**src/rtl/operand_entry.sv**
```systemverilog
// Operand entry front end: synchronises and debounces the two active-low keys,
// then steps through capturing operand A and operand B from the switches.
module operand_entry #(
    parameter int WIDTH           = 4,
    parameter int DEBOUNCE_CYCLES = 500000
) (
    input  logic             MAX10_CLK1_50,
    input  logic             RST,
    input  logic [WIDTH-1:0] SW,
    input  logic [1:0]       KEY,
    output logic [WIDTH-1:0] OPA,
    output logic [WIDTH-1:0] OPB,
    output logic             VALID,
    output logic [1:0]       STATE
);

    localparam int CW = $clog2(DEBOUNCE_CYCLES);
    localparam logic [CW-1:0] CNT_MAX = CW'(DEBOUNCE_CYCLES - 1);

    typedef enum logic [1:0] {
        GET_A = 2'b00,
        GET_B = 2'b01,
        SHOW  = 2'b10
    } state_t;

    logic [1:0]    s1;
    logic [1:0]    s2;
    logic [1:0]    deb;
    logic [1:0]    deb_d;
    logic [CW-1:0] cnt [2];
    logic [1:0]    press;
    logic          enter;
    logic          clear;

    state_t           state;
    state_t           state_next;
    logic [WIDTH-1:0] opa;
    logic [WIDTH-1:0] opa_next;
    logic [WIDTH-1:0] opb;
    logic [WIDTH-1:0] opb_next;
    logic             valid;
    logic             valid_next;

    // A key level is accepted only after it has differed from the debounced
    // level for DEBOUNCE_CYCLES consecutive cycles at the synchroniser output.
    always_ff @(posedge MAX10_CLK1_50) begin
        if (RST) begin
            s1    <= 2'b11;
            s2    <= 2'b11;
            deb   <= 2'b11;
            deb_d <= 2'b11;
            for (int k = 0; k < 2; k++) begin
                cnt[k] <= '0;
            end
        end else begin
            s1    <= KEY;
            s2    <= s1;
            deb_d <= deb;
            for (int k = 0; k < 2; k++) begin
                if (s2[k] == deb[k]) begin
                    cnt[k] <= '0;
                end else if (cnt[k] == CNT_MAX) begin
                    deb[k] <= s2[k];
                    cnt[k] <= '0;
                end else begin
                    cnt[k] <= cnt[k] + CW'(1);
                end
            end
        end
    end

    assign press = deb_d & ~deb;
    assign enter = press[0];
    assign clear = press[1];

    always_ff @(posedge MAX10_CLK1_50) begin
        if (RST) begin
            state <= GET_A;
            opa   <= '0;
            opb   <= '0;
            valid <= 1'b0;
        end else begin
            state <= state_next;
            opa   <= opa_next;
            opb   <= opb_next;
            valid <= valid_next;
        end
    end

    // CLEAR outranks ENTER; the unused encoding falls back to the clear actions.
    always_comb begin
        state_next = state;
        opa_next   = opa;
        opb_next   = opb;
        valid_next = valid;
        case (state)
            GET_A, GET_B, SHOW: begin
                if (clear) begin
                    state_next = GET_A;
                    opa_next   = '0;
                    opb_next   = '0;
                    valid_next = 1'b0;
                end else if (enter) begin
                    case (state)
                        GET_A: begin
                            opa_next   = SW;
                            opb_next   = '0;
                            state_next = GET_B;
                        end
                        GET_B: begin
                            opb_next   = SW;
                            valid_next = 1'b1;
                            state_next = SHOW;
                        end
                        default: begin
                            valid_next = 1'b0;
                            state_next = GET_A;
                        end
                    endcase
                end
            end
            default: begin
                state_next = GET_A;
                opa_next   = '0;
                opb_next   = '0;
                valid_next = 1'b0;
            end
        endcase
    end

    assign OPA   = opa;
    assign OPB   = opb;
    assign VALID = valid;
    assign STATE = state;

endmodule

```
**config.mk**
```make
export PLATFORM = ihp-sg13g2
export DESIGN_NAME = operand_entry
export DESIGN_NICKNAME = d
export VERILOG_FILES = /design/src/rtl/operand_entry.sv
export SDC_FILE = /design/constraint.sdc
export NUM_CORES = 1
export LEC_CHECK = 0
export ABC_AREA = 1
export BUFFER_PORTS_ARGS = -buffer_cell sg13g2_buf_4
export CAP_MARGIN = 20
export CORE_MARGIN = 18
export CORE_UTILIZATION = 39
export DETAILED_ROUTE_END_ITERATION = 16
export PLACE_DENSITY = 0.66
export SLEW_MARGIN = 20
export SYNTH_ARGS = -nofsm -noshare
export SYNTH_HDL_FRONTEND = slang
export SYNTH_SLANG_ARGS = --single-unit
export TNS_END_PERCENT = 1
```
**constraint.sdc**
```tcl
create_clock -name MAX10_CLK1_50 -period 3.62 [get_ports MAX10_CLK1_50]
set_input_delay 0.181 -clock MAX10_CLK1_50 [delete_from_list [all_inputs] [get_ports MAX10_CLK1_50]]
set_output_delay 0.181 -clock MAX10_CLK1_50 [all_outputs]
set_load 0.01 [all_outputs]
```
**ihp-sg13g2_excerpts/config.mk**
```make
# From ihp-sg13g2/config.mk (excerpt)
# A value set with ?= is a default, which the design's own settings replace.
export DONT_USE_CELLS += \
sg13g2_lgcp_1 \
sg13g2_sighold \
sg13g2_slgcp_1 \
sg13g2_dfrbp_2
export IO_PLACER_V ?= Metal2
export IO_PLACER_H ?= Metal3
export MIN_ROUTING_LAYER    ?= Metal2
export MAX_ROUTING_LAYER    ?= Metal5
```
**ihp-sg13g2_excerpts/tech.lef**
```lef
# From ihp-sg13g2/lef/sg13g2_tech.lef (excerpt)
LAYER Metal2
  TYPE ROUTING ;
  DIRECTION VERTICAL ;
  PITCH 0.48 ;
  WIDTH 0.20 ;
END Metal2
LAYER Metal3
  TYPE ROUTING ;
  DIRECTION HORIZONTAL ;
  PITCH 0.42 ;
  WIDTH 0.20 ;
END Metal3
LAYER Metal4
  TYPE ROUTING ;
  DIRECTION VERTICAL ;
  PITCH 0.48 ;
  WIDTH 0.20 ;
END Metal4
LAYER Metal5
  TYPE ROUTING ;
  DIRECTION HORIZONTAL ;
  PITCH 0.42 ;
  WIDTH 0.20 ;
END Metal5
# From ihp-sg13g2/lef/sg13g2_stdcell.lef (excerpt)
SITE CoreSite
  CLASS CORE ;
  SIZE 0.48 BY 3.78 ;
END CoreSite
```
**ihp-sg13g2_excerpts/setRC.tcl**
```tcl
# From ihp-sg13g2/setRC.tcl (excerpt)
# Resistance in kohm and capacitance in pF, per um of wire. Final timing uses extracted values instead.
set_layer_rc -layer Metal2 -resistance 2.53519E-03 -capacitance 1.69121E-04
set_layer_rc -layer Metal3 -resistance 1.54329E-03 -capacitance 1.82832E-04
set_layer_rc -layer Metal4 -resistance 6.31424E-04 -capacitance 1.66454E-04
set_layer_rc -layer Metal5 -resistance 6.84051E-04 -capacitance 8.57431E-05
set_wire_rc -signal -resistance 2.07259E-03 -capacitance 1.73072E-04
set_wire_rc -clock -resistance 2.48603E-03 -capacitance 1.44812E-04
```
**ihp-sg13g2_excerpts/cells.lib**
```liberty
/* Parts of the Liberty data used for synthesis and timing (excerpt, values as in the source). It
   holds, for a selection of cell families, the type with the most instances after synthesis (run
   1). It also covers part of the worst setup path after synthesis (run 1). Some of that path's arcs
   have their delay table, with only the index points near the path's slews and loads. Other cells,
   attributes and tables are omitted. */
/* ihp-sg13g2/lib/sg13g2_stdcell_typ_1p20V_25C.lib */
library (sg13g2_stdcell_typ_1p20V_25C) {
  delay_model : table_lookup;
  capacitive_load_unit (1,pf);
  leakage_power_unit : "1pW";
  time_unit : "1ns";
  voltage_unit : "1V";
  nom_temperature : 25;
  nom_voltage : 1.2;
  operating_conditions (sg13g2_stdcell_typ_1p20V_25C) {
    process : 1;
    temperature : 25;
    voltage : 1.2;
  }
  lu_table_template (TIMING_DELAY_7x7ds1) {
    variable_1 : input_net_transition;
    variable_2 : total_output_net_capacitance;
  }
  cell (sg13g2_a21oi_1) {
    area : 9.072;
    cell_leakage_power : 114.477;
    pin (Y) {
      direction : "output";
      function : "!((A1*A2)+B1)";
    }
    pin (A1) {
      direction : "input";
      capacitance : 0.00301392;
    }
    pin (A2) {
      direction : "input";
      capacitance : 0.00304949;
    }
    pin (B1) {
      direction : "input";
      capacitance : 0.00287829;
    }
  }
  cell (sg13g2_dfrbpq_1) {
    area : 48.9888;
    cell_leakage_power : 510.516;
    pin (Q) {
      direction : "output";
      function : "IQ";
      timing () {
        related_pin : "CLK";
        timing_sense : non_unate;
        timing_type : rising_edge;
        cell_rise (TIMING_DELAY_7x7ds1) {
          index_1 ("0.0186, 0.0966");
          index_2 ("0.001, 0.0234, 0.039");
          values ( \
            "0.156312, 0.221556, 0.264872", \
            "0.193883, 0.259702, 0.303134" \
          );
        }
      }
    }
    pin (CLK) {
      direction : "input";
      capacitance : 0.00276968;
    }
    pin (D) {
      direction : "input";
      capacitance : 0.00141962;
    }
    pin (RESET_B) {
      direction : "input";
      capacitance : 0.00508666;
    }
    ff (IQ,IQN) {
      clear : "RESET_B'";
      clocked_on : "CLK";
      next_state : "D";
    }
  }
  cell (sg13g2_inv_1) {
    area : 5.4432;
    cell_leakage_power : 63.0032;
    pin (Y) {
      direction : "output";
      function : "!(A)";
    }
    pin (A) {
      direction : "input";
      capacitance : 0.00286745;
    }
  }
  cell (sg13g2_nand2_1) {
    area : 7.2576;
    cell_leakage_power : 81.2456;
    pin (Y) {
      direction : "output";
      function : "!(A*B)";
    }
    pin (A) {
      direction : "input";
      capacitance : 0.00288593;
    }
    pin (B) {
      direction : "input";
      capacitance : 0.00297812;
    }
  }
  cell (sg13g2_nand2b_2) {
    area : 14.5152;
    pin (Y) {
      direction : "output";
      function : "!(!A_N*B)";
      timing () {
        related_pin : "B";
        timing_sense : negative_unate;
        timing_type : combinational;
        cell_rise (TIMING_DELAY_7x7ds1) {
          index_1 ("0.0966, 0.174");
          index_2 ("0.001, 0.0468, 0.078");
          values ( \
            "0.0386663, 0.129232, 0.174052", \
            "0.0476274, 0.162803, 0.213004" \
          );
        }
      }
    }
    pin (A_N) {
      direction : "input";
      capacitance : 0.00219968;
    }
    pin (B) {
      direction : "input";
      capacitance : 0.00561566;
    }
  }
  cell (sg13g2_nand4_1) {
    area : 10.8864;
    pin (Y) {
      direction : "output";
      function : "!(A*B*C*D)";
      timing () {
        related_pin : "A";
        timing_sense : negative_unate;
        timing_type : combinational;
        cell_fall (TIMING_DELAY_7x7ds1) {
          index_1 ("0.0186, 0.0966, 0.174, 0.3294");
          index_2 ("0.001, 0.0234");
          values ( \
            "0.0571422, 0.23621", \
            "0.0832838, 0.269501", \
            "0.101703, 0.302745", \
            "0.128065, 0.362824" \
          );
        }
      }
    }
    pin (A) {
      direction : "input";
      capacitance : 0.00287103;
    }
    pin (B) {
      direction : "input";
      capacitance : 0.00301034;
    }
    pin (C) {
      direction : "input";
      capacitance : 0.00302907;
    }
    pin (D) {
      direction : "input";
      capacitance : 0.00299934;
    }
  }
  cell (sg13g2_nor2_1) {
    area : 7.2576;
    cell_leakage_power : 82.9235;
    pin (Y) {
      direction : "output";
      function : "!(A+B)";
    }
    pin (A) {
      direction : "input";
      capacitance : 0.00304068;
    }
    pin (B) {
      direction : "input";
      capacitance : 0.00291906;
    }
  }
  cell (sg13g2_nor2b_2) {
    area : 12.7008;
    pin (Y) {
      direction : "output";
      function : "!(A+!B_N)";
      timing () {
        related_pin : "B_N";
        timing_sense : positive_unate;
        timing_type : combinational;
        cell_rise (TIMING_DELAY_7x7ds1) {
          index_1 ("0.0186, 0.0966");
          index_2 ("0.001, 0.0468");
          values ( \
            "0.0785573, 0.213982", \
            "0.116584, 0.252127" \
          );
        }
      }
    }
    pin (A) {
      direction : "input";
      capacitance : 0.00567165;
    }
    pin (B_N) {
      direction : "input";
      capacitance : 0.00268047;
    }
  }
  cell (sg13g2_nor3_2) {
    area : 16.3296;
    pin (Y) {
      direction : "output";
      function : "!(A+B+C)";
      timing () {
        related_pin : "C";
        timing_sense : negative_unate;
        timing_type : combinational;
        cell_rise (TIMING_DELAY_7x7ds1) {
          index_1 ("0.0186, 0.0966, 0.174, 0.3294, 0.6408");
          index_2 ("0.001, 0.0468");
          values ( \
            "0.0462979, 0.253526", \
            "0.0695274, 0.282839", \
            "0.0837911, 0.313448", \
            "0.103388, 0.372808", \
            "0.131708, 0.469908" \
          );
        }
      }
    }
    pin (A) {
      direction : "input";
      capacitance : 0.00575969;
    }
    pin (B) {
      direction : "input";
      capacitance : 0.0057518;
    }
    pin (C) {
      direction : "input";
      capacitance : 0.00557185;
    }
  }
}
```
# Use of the excerpt's cells after synthesis (run 1)
# synth_cells_by_type
cell	n	area_um2
dfrbpq_1	57	2792.4
nor2_1	51	370.1
inv_1	50	272.2
nand2_1	25	181.4
a21oi_1	10	90.7
nand4_1	8	87.1
nor3_2	6	98.0
nand2b_2	1	14.5
nor2b_2	1	12.7
other types (14)	72	685.7
total	281	4604.8

# Slew, load and delay along the worst setup path after synthesis (run 1)
# OpenSTA, ideal clock, no wires.
# synth_launch
kind	reg-to-reg
launch_clk_at_ns	0.0000
# synth_arcs
cell	pins	edge_in_out	input_slew_ns	fanout	load_pF	arc_delay_ns	out_arrival_ns
dfrbpq_1	CLK -> Q	rise -> rise	0.0000	4	0.0119	0.1789	0.1789
nand3_1	A -> Y	rise -> fall	0.0589	3	0.0111	0.1210	0.2999
nor3_2	C -> Y	fall -> rise	0.1181	5	0.0150	0.1400	0.4399
nand4_1	A -> Y	rise -> fall	0.1404	3	0.0111	0.1811	0.6210
nor3_2	C -> Y	fall -> rise	0.1686	4	0.0118	0.1367	0.7576
nand4_1	A -> Y	rise -> fall	0.1290	3	0.0137	0.1999	0.9575
nor3_2	C -> Y	fall -> rise	0.1926	4	0.0118	0.1415	1.0990
nand3_1	A -> Y	rise -> fall	0.1325	2	0.0078	0.1242	1.2232
nand2b_2	B -> Y	fall -> rise	0.1042	1	0.0027	0.0430	1.2662
nor2b_2	B_N -> Y	rise -> rise	0.0330	1	0.0014	0.0868	1.3530
# synth_path_end
arrival_ns	1.3530
required_ns	3.5011
path_slack_ns	2.1481

==> metrics.sh, run 1 <==
FIRST_GLOBAL_VIAS=1895
ANTENNA_LEFT=0
GRT-OVFL-TOTAL=0
CRIT_END_CATEGORY='flip-flop'
COMB_POWER_SHARE=0.015
STATIC-LEAKAGE-POWER_nW=382.7
POWER.IR.VDD_WORST_V=0.001843
CTS_MAX_LEVEL=4
DRT_ITER0_DRC=60
TIMING.CLOCK.SKEW_PS=5.745
FINAL.FILL_COUNT=645
POSTCTSSETUPBUFFERS=0
GRT_FIRST_PASS_WIRELENGTH_MICRONS=10760
OUTCOME='finished with violations'
SYNTH.LIB_CELLS_USED.DISTINCT=23
FINALWORSTPATHREQUIREDPERIOD_PS=1727
YS_WARN_COUNT=1
WORST_PATH_CELL_TRACE='nand3_1, nor3_2, nand4_1, nor3_2, nand4_1, nor3_2, nand3_1, nand2b_2, nor2b_2'
DRV.MAX_CAP_VIOLATION_COUNT=0
DIE_EXTENT_IN_X_MICRONS=144.7
INITIAL_UTILIZATION=0.4029
POST-ROUTE-DRC-COUNT=0
YS_FF_LATCH=57
TRITONCTS.NUM_BUFFERS=17
SYN_TO_FINAL_GROWTH_PCT=25.18
SETUP_TNS_PS=0
FAILING_CHECKS='fanout limit'
YS_SEQ_AREA_FRAC=0.6064
CP_NUM_BUF_INV=0
CRITPATHTOPFAMILY='simple AND/OR/NAND/NOR gates'
CRIT_PATH_MAX_INCR_DELAY_PS=240
HOLD_BUFFERS=0
POSTPLACECELLAREA_SQ_UM=5302
WORST-ENDPOINT-REQUIRED_PS=3840
SYN_AVG_CELL_AREA_SQ_UM=16.39
FINALMAXSLEWVIOLATIONS=0
RSZ_0062_RAISED_AFTER_GLOBAL_ROUTING='no'
MIN_PATH_CELLS=3
GROUTE.LAYER.METAL3.USAGE=0.07004
MULTI_INPUT_AREA_SQ_UM=1519
LAYOUT-DRIVE-GT1-SHARE=0.1195
REPORT.FINAL.SETUP_VIOL=0
REG2REG_SLACK_PS=1890
INTERNAL-POWER_mW=1.189
GRT_ANTENNA_BEFORE_REPAIR=0
CLOCK_POWER_SHARE=0.378
ACTUAL_SLEW_AT_THE_WORST_MAX_SLEW_PIN_PS=379.6
CTSLONGESTPATHBUFFERS=2
GRT_MAX_DEGREE=17
PLACED_CELLS_INCL_TAPS=359
PORTBUFFERS=18
DRV_FANOUT=1
WORST-PATH-MAX-FANOUT=5
WORST_SLEW_MARGIN_REL=0.8486
PERIOD_SHARE=0.4770
WORST_HOLD_SLACK_PS=30.78
FLOORPLAN.ROWS=28
SEQ_POWER_SHARE=0.607
DIE_Y_MICRONS=144.7
TIMING.RR.END='cnt[0][18]$_SDFF_PN0_'
TIGHTEST_HOLD_CHECK_TYPE='input port to flip-flop'
CRITICAL_PATH.STARTPOINT_TYPE='flip-flop'
SWITCHING_POWER_mW=0.2021
GR-USAGE-ALL-LAYERS=0.04603
TIMING.SETUP.CRITICAL_PATH_CLASS='flip-flop to flip-flop'
POWER.SHARE.SWITCHING=0.1452
PLACE_HPWL_MICRONS=4679
LAYOUT.CELL_AREA.NON_FILLER_SQ_UM=5764
GR-MAX-USAGE-LAYER='Metal2'
CRITICAL_PATH.SLOWEST_CELL='nand4_1'
WORSTHOLDSTART='RST'
FMAXACHIEVABLE_MHz=579.2
CRITICAL_PATH.MOST_COMMON_CELL='nor3_2'
FF2FF_PATH_DEPTH=9
CLK_PIN_SLEW_WORST_PATHS_PS=30
POST_CTS.RESIZED_INSTANCES=0
TRITONCTS='done'
WORSTREG2REGSTART='cnt[0][0]$_SDFF_PN0_'
CLOCK_TREE.ROOT_CELL='buf_4'
DETAIL_ROUTE.WL_PER_CELL_MICRONS=16.38
METAL2_USAGE=0.1204
CLK_SINKS=57
ROUTE.FINAL.WIRE_LENGTH_MICRONS=6308
PLACEABLECOREAREA_SQ_UM=11430
TAP-CELL-COUNT=0
POSTSYNTHCELLCOUNT=281
FIN_NETS=388
GRT_USE_METAL4=0
NUMBER_OF_DIODES=0
ROUTED-VIA-COUNT=1846
WORSTSKEWPAIRLATENCY_PS=330
DRTPASS1ITERATIONS=4
FINAL_WEIGHTED_CONGESTION_IN_ROUTABILITY_DRIVEN_PLACEMENT=0.4794
FINALNONFILLERCELLS=385
CAPTURE_ENDPOINT_OF_THE_WORST_HOLD_PATH='deb[1]$_SDFFE_PP1P_'
TOP_LEVEL_PORTS=19
SYNTH.CELL_AREA_SQ_UM=4605
FINAL-SEQ-AREA_SQ_UM=2792
DATA_ARRIVAL_TIME_OF_THE_CRITICAL_PATH_PS=1940
TIMING_HOLD_VIOLATIONS_FINAL=0
AREA_OF_THE_DIE_SQ_UM=20930
VIASPERCELL=4.795
P_PER_AREA_nW_PER_UM2=241.5
POSTSYNTH.TOPFLOPCELL='dfrbpq_1'
-- worst register-to-register path, stage by stage (launching register included) --
cell,delay [ps]
dfrbpq_1,200
nand3_1,150
nor3_2,180
nand4_1,210
nor3_2,160
nand4_1,240
nor3_2,180
nand3_1,160
nand2b_2,50
nor2b_2,90
-- state kept, by name (all words and copies together) (netlist names) --
| name | count |
|---|---|
| s1 | 2 |
| STATE | 2 |
| OPB | 4 |
| deb_d | 2 |
| OPA | 4 |
| VALID | 1 |
| s2 | 2 |
| deb | 2 |
| cnt | 38 |
-- metrics by stage --
stage	total power [mW]	utilization	setup WS [ps]
6_report	1.392	0.5043	1893
5_1_grt	1.435	0.5043	1689
4_1_cts	1.401	0.5014	1890
3_5_place_dp	0.8714	0.4638	1923
3_3_place_gp	0.8712	0.4638	2016
2_1_floorplan	0.8642	-	2148
-- logic make-up after synthesis --
family / count (synthesis) / share of synthesized area
compound gates: 22 / 0.04607
simple gates: 148 / 0.2805
buf+inv: 52 / 0.06226
flops: 57 / 0.6064
xor+xnor: 1 / 0.003152
other cells: 1 / 0.001576
-- cell usage after synthesis, types with 2 or more instances --
master | instances | area, sq um
dfrbpq_1 | 57 | 2792
nor2_1 | 51 | 370.1
inv_1 | 50 | 272.2
nor3_1 | 33 | 299.4
nand2_1 | 25 | 181.4
a21oi_1 | 10 | 90.72
nand4_1 | 8 | 87.09
o21ai_1 | 7 | 63.50
nor3_2 | 6 | 97.98
nand2b_1 | 5 | 45.36
nand3_1 | 5 | 45.36
nor4_1 | 5 | 54.43
a22oi_1 | 4 | 43.39
nor2b_1 | 4 | 36.29
buf_1 | 2 | 14.52
nand2_2 | 2 | 21.77
-- how the worst max path moves through the flow --
stage / from / endpoint / cells past startpoint
after detailed placement: cnt[0][0]$_SDFF_PN0_ / cnt[0][18]$_SDFF_PN0_ / 9
after floorplan: cnt[0][0]$_SDFF_PN0_ / cnt[0][18]$_SDFF_PN0_ / 9
after global placement: cnt[0][0]$_SDFF_PN0_ / cnt[0][18]$_SDFF_PN0_ / 9
after CTS: cnt[0][0]$_SDFF_PN0_ / cnt[0][18]$_SDFF_PN0_ / 9
final: cnt[0][0]$_SDFF_PN0_ / cnt[0][18]$_SDFF_PN0_ / 9
after global routing: cnt[0][0]$_SDFF_PN0_ / cnt[0][18]$_SDFF_PN0_ / 9
-- power groups by stage --
stage | combinational (mW) | clock [mW] | sequential, mW
global placement | 0.0182 | 0 | 0.853
detailed placement | 0.0184 | 0 | 0.853
CTS | 0.0184 | 0.538 | 0.845
floorplan | 0.0113 | 0 | 0.853
global route | 0.0236 | 0.567 | 0.844
finish | 0.0205 | 0.526 | 0.845
-- area by class of cell --
class,instances,area share
Sequential cell,57,0.4844
Multi-Input combinational cell,171,0.2635
Tie cell,57,0.07177
Clock buffer,17,0.06799
Timing Repair Buffer,26,0.05855
Inverter,50,0.04721
Clock inverter,7,0.006610
-- per-layer routing --
metal,share of wire,wire length (microns)
Metal5,0,0
Metal4,0.0086,54
Metal3,0.41,2595
Metal2,0.58,3659
-- placed cells by master (no fill, tap or decap) --
cell,synthesis,routed
nand3_1,5,5
nor2b_1,4,4
nor3_1,33,33
o21ai_1,7,7
nand2_2,2,2
nand2b_2,1,1
buf_1,2,6
tiehi,1,57
and4_1,1,1
nand2_1,25,25
nor2b_2,1,1
a22oi_1,4,4
xor2_1,1,1
a21oi_1,10,10
nor4_1,5,5
buf_4,0,19
a221oi_1,1,1
nand4_1,8,8
nor2_2,1,1
dfrbpq_1,57,57
inv_1,50,57
nor3_2,6,6
nand2b_1,5,5
dlygate4sd3_1,0,2
buf_8,0,16
nor2_1,51,51
(Power assumes the default switching activity.)
==> run 2: changes to the inputs <==
- clock period: 3.62 -> 1.6 ns (I/O delays scaled with it)
==> metrics.sh, run 2 (same netlist as run 1, synthesis figures left out) <==
OUTCOME='finished with violations'
FAILING_CHECKS='fanout limit'
MOSTFREQUENTLAYOUTCELLS='dfrbpq_1 (57), tiehi (57), inv_1 (57)'
COMB_POWER_SHARE=0.017
FIN_NETS=405
WORSTSKEWPAIRLATENCY_PS=330
GRT_ANTENNA_BEFORE_REPAIR=0
DRT_ITER0_DRC=97
MAX_FFS_PER_REGISTER=38
RSZ_0062_RAISED_AFTER_GLOBAL_ROUTING='yes'
GR-USAGE-ALL-LAYERS=0.04618
DRV.MAX_CAP_VIOLATION_COUNT=0
SETUP_TNS_PS=0
STATIC-LEAKAGE-POWER_nW=369.0
CRIT_END_CATEGORY='flip-flop'
VIASPERCELL=4.868
DIE_Y_MICRONS=144.7
ROUTED-VIA-COUNT=1957
TRITONCTS.NUM_BUFFERS=17
WORST-PATH-MAX-FANOUT=4
AREA_OF_THE_DIE_SQ_UM=20930
POST_CTS.RESIZED_INSTANCES=0
GRT_MAX_DEGREE=17
TIGHTEST_HOLD_CHECK_TYPE='flip-flop to flip-flop'
GRT-OVFL-TOTAL=0
DRTPASS1ITERATIONS=4
PORTBUFFERS=18
PLACEABLECOREAREA_SQ_UM=11430
P_PER_AREA_nW_PER_UM2=529.5
TIMING_HOLD_VIOLATIONS_FINAL=0
DATA_ARRIVAL_TIME_OF_THE_CRITICAL_PATH_PS=1660
SEQ_POWER_SHARE=0.609
GRT_FIRST_PASS_WIRELENGTH_MICRONS=11040
POWER.SHARE.SWITCHING=0.1414
FIRST_GLOBAL_VIAS=2038
TRITONCTS='done'
REPORT.FINAL.SETUP_VIOL=0
ANTENNA_LEFT=0
LAYOUT-DRIVE-GT1-SHARE=0.1144
FLOORPLAN.ROWS=28
DRV_FANOUT=1
FINALMAXSLEWVIOLATIONS=0
POWER.IR.VDD_WORST_V=0.01386
CLOCK_POWER_SHARE=0.374
FINAL_WEIGHTED_CONGESTION_IN_ROUTABILITY_DRIVEN_PLACEMENT=0.4786
PLACE_HPWL_MICRONS=4817
ACTUAL_SLEW_AT_THE_WORST_MAX_SLEW_PIN_PS=371.8
POST-ROUTE-DRC-COUNT=0
REG2REG_SLACK_PS=130
FMAXACHIEVABLE_MHz=678.7
CLK_PIN_SLEW_WORST_PATHS_PS=30
TOP_LEVEL_PORTS=19
FINALWORSTPATHREQUIREDPERIOD_PS=1473
LARGEST_REGISTER='cnt'
TAP-CELL-COUNT=0
PERIOD_SHARE=0.9208
ROUTE.FINAL.WIRE_LENGTH_MICRONS=6409
INITIAL_UTILIZATION=0.4029
TIMING.CLOCK.SKEW_PS=2.864
INTERNAL-POWER_mW=2.697
PNR_TOTAL_POWER_mW=3.142
NUMBER_OF_DIODES=0
SWITCHING_POWER_mW=0.4443
CTSLONGESTPATHBUFFERS=2
CLK_SINKS=57
CRITICAL_PATH.STARTPOINT_TYPE='flip-flop'
DETAIL_ROUTE.WL_PER_CELL_MICRONS=15.94
CTS_MAX_LEVEL=4
TIMING.SETUP.CRITICAL_PATH_CLASS='flip-flop to flip-flop'
WORST_SLEW_MARGIN_REL=0.8517
SYN_TO_FINAL_GROWTH_PCT=28.84
DIE_EXTENT_IN_X_MICRONS=144.7
WORST-ENDPOINT-REQUIRED_PS=1790
CLOCK_TREE.ROOT_CELL='buf_4'
-- run 2: cell types whose count changed in the layout (fill, tap and decap cells not counted) --
cell           change
dlygate4sd3_1      +5
buf_1             +12
-- run 2: worst paths after layout --
path	depth (start not counted)	startpoint	end
max reg2reg	9	cnt[1][0]$_SDFF_PN0_	cnt[1][15]$_SDFF_PN0_
max	9	cnt[1][0]$_SDFF_PN0_	cnt[1][15]$_SDFF_PN0_
min	1	s1[0]$_SDFF_PP1_	s2[0]$_SDFF_PP1_
min reg2reg	1	s1[0]$_SDFF_PP1_	s2[0]$_SDFF_PP1_
-- run 2: worst max-delay path, cell delays in order (launching register included) --
cell and delay (ps):
dfrbpq_1 200, nand3_1 140, nor3_2 110, nand4_1 190, nor3_2 110, nand4_1 170
nor3_2 160, buf_1 120, nor2_1 40, nor3_1 100
-- run 2: per-layer routing --
layer / routed length (microns) / track usage / up-vias / part of all wire
Metal3: 2659 / 0.06938 / 18 / 0.41
Metal1: - / - / 1134 / -
Metal2: 3671 / 0.1219 / 805 / 0.57
Metal4: 78 / 0 / 0 / 0.012
Metal5: 0 / 0 / - / 0
-- run 2: through the flow --
| stage | setup WS [ps] | std cells | hold WS [ps] | utilization | area [sq um] |
|---|---|---|---|---|---|
| 6_report | 126.7 | 402 | 267.9 | 0.5190 | 5933 |
| 5_1_grt | -48.83 | 402 | 267.7 | 0.5190 | 5933 |
| 4_1_cts | 99.38 | 398 | 272.8 | 0.5165 | 5904 |
| 3_5_place_dp | 122.8 | 367 | 243.3 | 0.4689 | 5360 |
| 3_3_place_gp | 139.1 | 367 | 243.1 | 0.4689 | 5360 |
| 2_1_floorplan | 128.1 | 337 | 176.8 | - | 5011 |
-- run 2: power by group through the flow --
stage,clock network [mW],logic [mW],registers [mW]
2_1_floorplan,0,0.0256,1.93
3_3_place_gp,0,0.0416,1.93
3_5_place_dp,0,0.0417,1.93
4_1_cts,1.20,0.0525,1.91
5_1_grt,1.27,0.0613,1.91
6_report,1.18,0.0534,1.91
-- run 2: repair_timing --
action / 4_1_cts / 5_1_grt
hold buffers: 7 / 0
hold endpoints to repair: 11 / 0
setup buffers: 0 / 4
endpoints found under the setup margin: 0 / 7
-- run 2: area by class of cell --
cell class,count,area [sq um]
repair buffers,43,506.2
clock inverters,7,38.10
inverters,50,272.2
flip-flops and latches,57,2792
multi-input cells,171,1519
clock buffers,17,391.9
fillers,676,5498
tie cells,57,413.7
==> run 3: changes to the inputs <==
==> constraint.sdc (replaced) <==
create_clock -name MAX10_CLK1_50 -period 1.6 [get_ports MAX10_CLK1_50]
set_input_delay 0.32 -clock MAX10_CLK1_50 [delete_from_list [all_inputs] [get_ports MAX10_CLK1_50]]
set_output_delay 0.32 -clock MAX10_CLK1_50 [all_outputs]
set_load 0.01 [all_outputs]
==> metrics.sh, run 3 (same netlist as run 1, synthesis figures left out) <==
TIMING.SETUP.CRITICAL_PATH_CLASS='flip-flop to flip-flop'
POWER.SHARE.SWITCHING=0.1403
FINAL.FILL_COUNT=681
GRT_MAX_DEGREE=17
INTERNAL-POWER_mW=2.689
LARGEST_REGISTER='cnt'
WORST-ENDPOINT-REQUIRED_PS=1810
POST-ROUTE-DRC-COUNT=0
GR-USAGE-ALL-LAYERS=0.04485
OUTCOME='finished with violations'
PLACE_HPWL_MICRONS=4673
SWITCHING_POWER_mW=0.4387
CLOCK_TREE.ROOT_CELL='buf_4'
DRV.MAX_CAP_VIOLATION_COUNT=0
CLOCK_POWER_SHARE=0.375
HOLD_BUFFERS=0
INITIAL_UTILIZATION=0.4029
TRITONCTS.NUM_BUFFERS=17
DRTPASS1ITERATIONS=4
WORST-PATH-MAX-FANOUT=4
SYN_TO_FINAL_GROWTH_PCT=27.11
DRT_ITER0_DRC=91
SEQ_POWER_SHARE=0.611
POWER.IR.VDD_WORST_V=0.01227
CTS_MAX_LEVEL=4
DATA_ARRIVAL_TIME_OF_THE_CRITICAL_PATH_PS=1690
LAYOUT-DRIVE-GT1-SHARE=0.1228
ROUTED-VIA-COUNT=1915
LAYOUT.CORE_UTILIZATION=0.5121
FINALMAXSLEWVIOLATIONS=0
PERIOD_SHARE=0.9269
DETAIL_ROUTE.WL_PER_CELL_MICRONS=15.61
MAX_FFS_PER_REGISTER=38
TAP-CELL-COUNT=0
GRT_ANTENNA_BEFORE_REPAIR=0
STATIC-LEAKAGE-POWER_nW=369.7
TIMING.CLOCK.SKEW_PS=2.724
DIE_Y_MICRONS=144.7
FINAL_WEIGHTED_CONGESTION_IN_ROUTABILITY_DRIVEN_PLACEMENT=0.4801
VIASPERCELL=4.799
CTSLONGESTPATHBUFFERS=2
CRIT_END_CATEGORY='flip-flop'
WORSTSKEWPAIRLATENCY_PS=330
NUMBER_OF_DIODES=0
CLK_SINKS=57
REPORT.FINAL.SETUP_VIOL=0
GRT-OVFL-TOTAL=0
DIE_EXTENT_IN_X_MICRONS=144.7
RSZ_0062_RAISED_AFTER_GLOBAL_ROUTING='yes'
FIRST_GLOBAL_VIAS=1940
LAYOUT.CELL_AREA.NON_FILLER_SQ_UM=5853
GRT_FIRST_PASS_WIRELENGTH_MICRONS=10430
ACTUAL_SLEW_AT_THE_WORST_MAX_SLEW_PIN_PS=396.9
TRITONCTS='done'
FIN_NETS=402
TIMING_HOLD_VIOLATIONS_FINAL=0
COMB_POWER_SHARE=0.014
DRV_FANOUT=1
TIMING.FINAL.WS_SETUP_PS=117.0
FINALWORSTPATHREQUIREDPERIOD_PS=1483
CLK_PIN_SLEW_WORST_PATHS_PS=30
WORST_SLEW_MARGIN_REL=0.8417
MOSTFREQUENTLAYOUTCELLS='tiehi (57), inv_1 (57), dfrbpq_1 (55)'
PORTBUFFERS=18
AREA_OF_THE_DIE_SQ_UM=20930
FMAXACHIEVABLE_MHz=674.3
POSTPLACECELLAREA_SQ_UM=5360
FAILING_CHECKS='fanout limit'
PLACED_CELLS_INCL_TAPS=367
CRITICAL_PATH.STARTPOINT_TYPE='flip-flop'
FINALNONFILLERCELLS=399
TOP_LEVEL_PORTS=19
TIGHTEST_HOLD_CHECK_TYPE='input port to flip-flop'
FLOORPLAN.ROWS=28
PRE_CTS_WS_PS=106.4
PNR_TOTAL_POWER_mW=3.128
P_PER_AREA_nW_PER_UM2=534.3
ROUTE.FINAL.WIRE_LENGTH_MICRONS=6229
ANTENNA_LEFT=0
PLACEABLECOREAREA_SQ_UM=11430
==> run 3: cell types whose count changed in the layout (fill, tap and decap cells not counted), sizes merged <==
| cell | delta |
|---|---|
| buf | +4 |
| dlygate4sd3 | -7 |
==> run 3: timing repair <==
item                       CTS  global route
setup buffers                0             8
setup endpoints to repair    0             6
gates resized for setup      0             2
hold endpoints to repair     0             0
==> run 3: worst max-delay path, cell delays in order (launching register included) <==
cell      delay, ps
dfrbpq_2        190
nand3_1         150
nor3_2          140
nand4_1         160
nor3_2          130
nand4_1         150
nor3_2          170
nand3_1         140
nand2_1          50
nor2b_1          90
==> run 3: metal layers <==
| metal | track usage | routed length, microns | vias up |
|---|---|---|---|
| Metal2 | 0.1145 | 3507 | 771 |
| Metal5 | 0 | 0 | - |
| Metal1 | - | - | 1133 |
| Metal4 | 0 | 49 | 0 |
| Metal3 | 0.07037 | 2672 | 11 |
==> run 3: area by class of cell <==
| type | count | area, sq um | area share |
|---|---|---|---|
| Clock buffer | 17 | 391.9 | 0.06696 |
| Inverter | 50 | 272.2 | 0.04650 |
| Tie cell | 57 | 413.7 | 0.07068 |
| Multi-Input combinational cell | 171 | 1519 | 0.2595 |
| Clock inverter | 7 | 38.10 | 0.006510 |
| Sequential cell | 57 | 2796 | 0.4777 |
| Timing Repair Buffer | 40 | 422.8 | 0.07223 |
==> run 3: final timing paths <==
path         depth (start not counted)  slack [ps]            startpoint                     to
max                                  9         120  cnt[1][1]$_SDFF_PN0_  cnt[1][18]$_SDFF_PN0_
min                                  2         150                KEY[1]       s1[1]$_SDFF_PP1_
max reg2reg                          9         120  cnt[1][1]$_SDFF_PN0_  cnt[1][18]$_SDFF_PN0_
min reg2reg                          1         270  cnt[1][0]$_SDFF_PN0_   cnt[1][0]$_SDFF_PN0_
==> run 3: per-stage QoR <==
step                      TNS (ps)  hold slack, ps
after floorplan                  0           252.6
after global placement           0           257.3
after detailed placement         0           257.5
after CTS                        0           138.9
after global routing        -32.01           125.9
final                            0           149.6
==> run 3: power groups by stage <==
| stage | Sequential, mW | Clock, mW | Combinational (mW) |
|---|---|---|---|
| after floorplan | 1.93 | 0 | 0.0256 |
| after global placement | 1.93 | 0 | 0.0414 |
| after detailed placement | 1.93 | 0 | 0.0417 |
| after CTS | 1.91 | 1.20 | 0.0418 |
| after global routing | 1.91 | 1.27 | 0.0505 |
| final | 1.91 | 1.17 | 0.0428 |
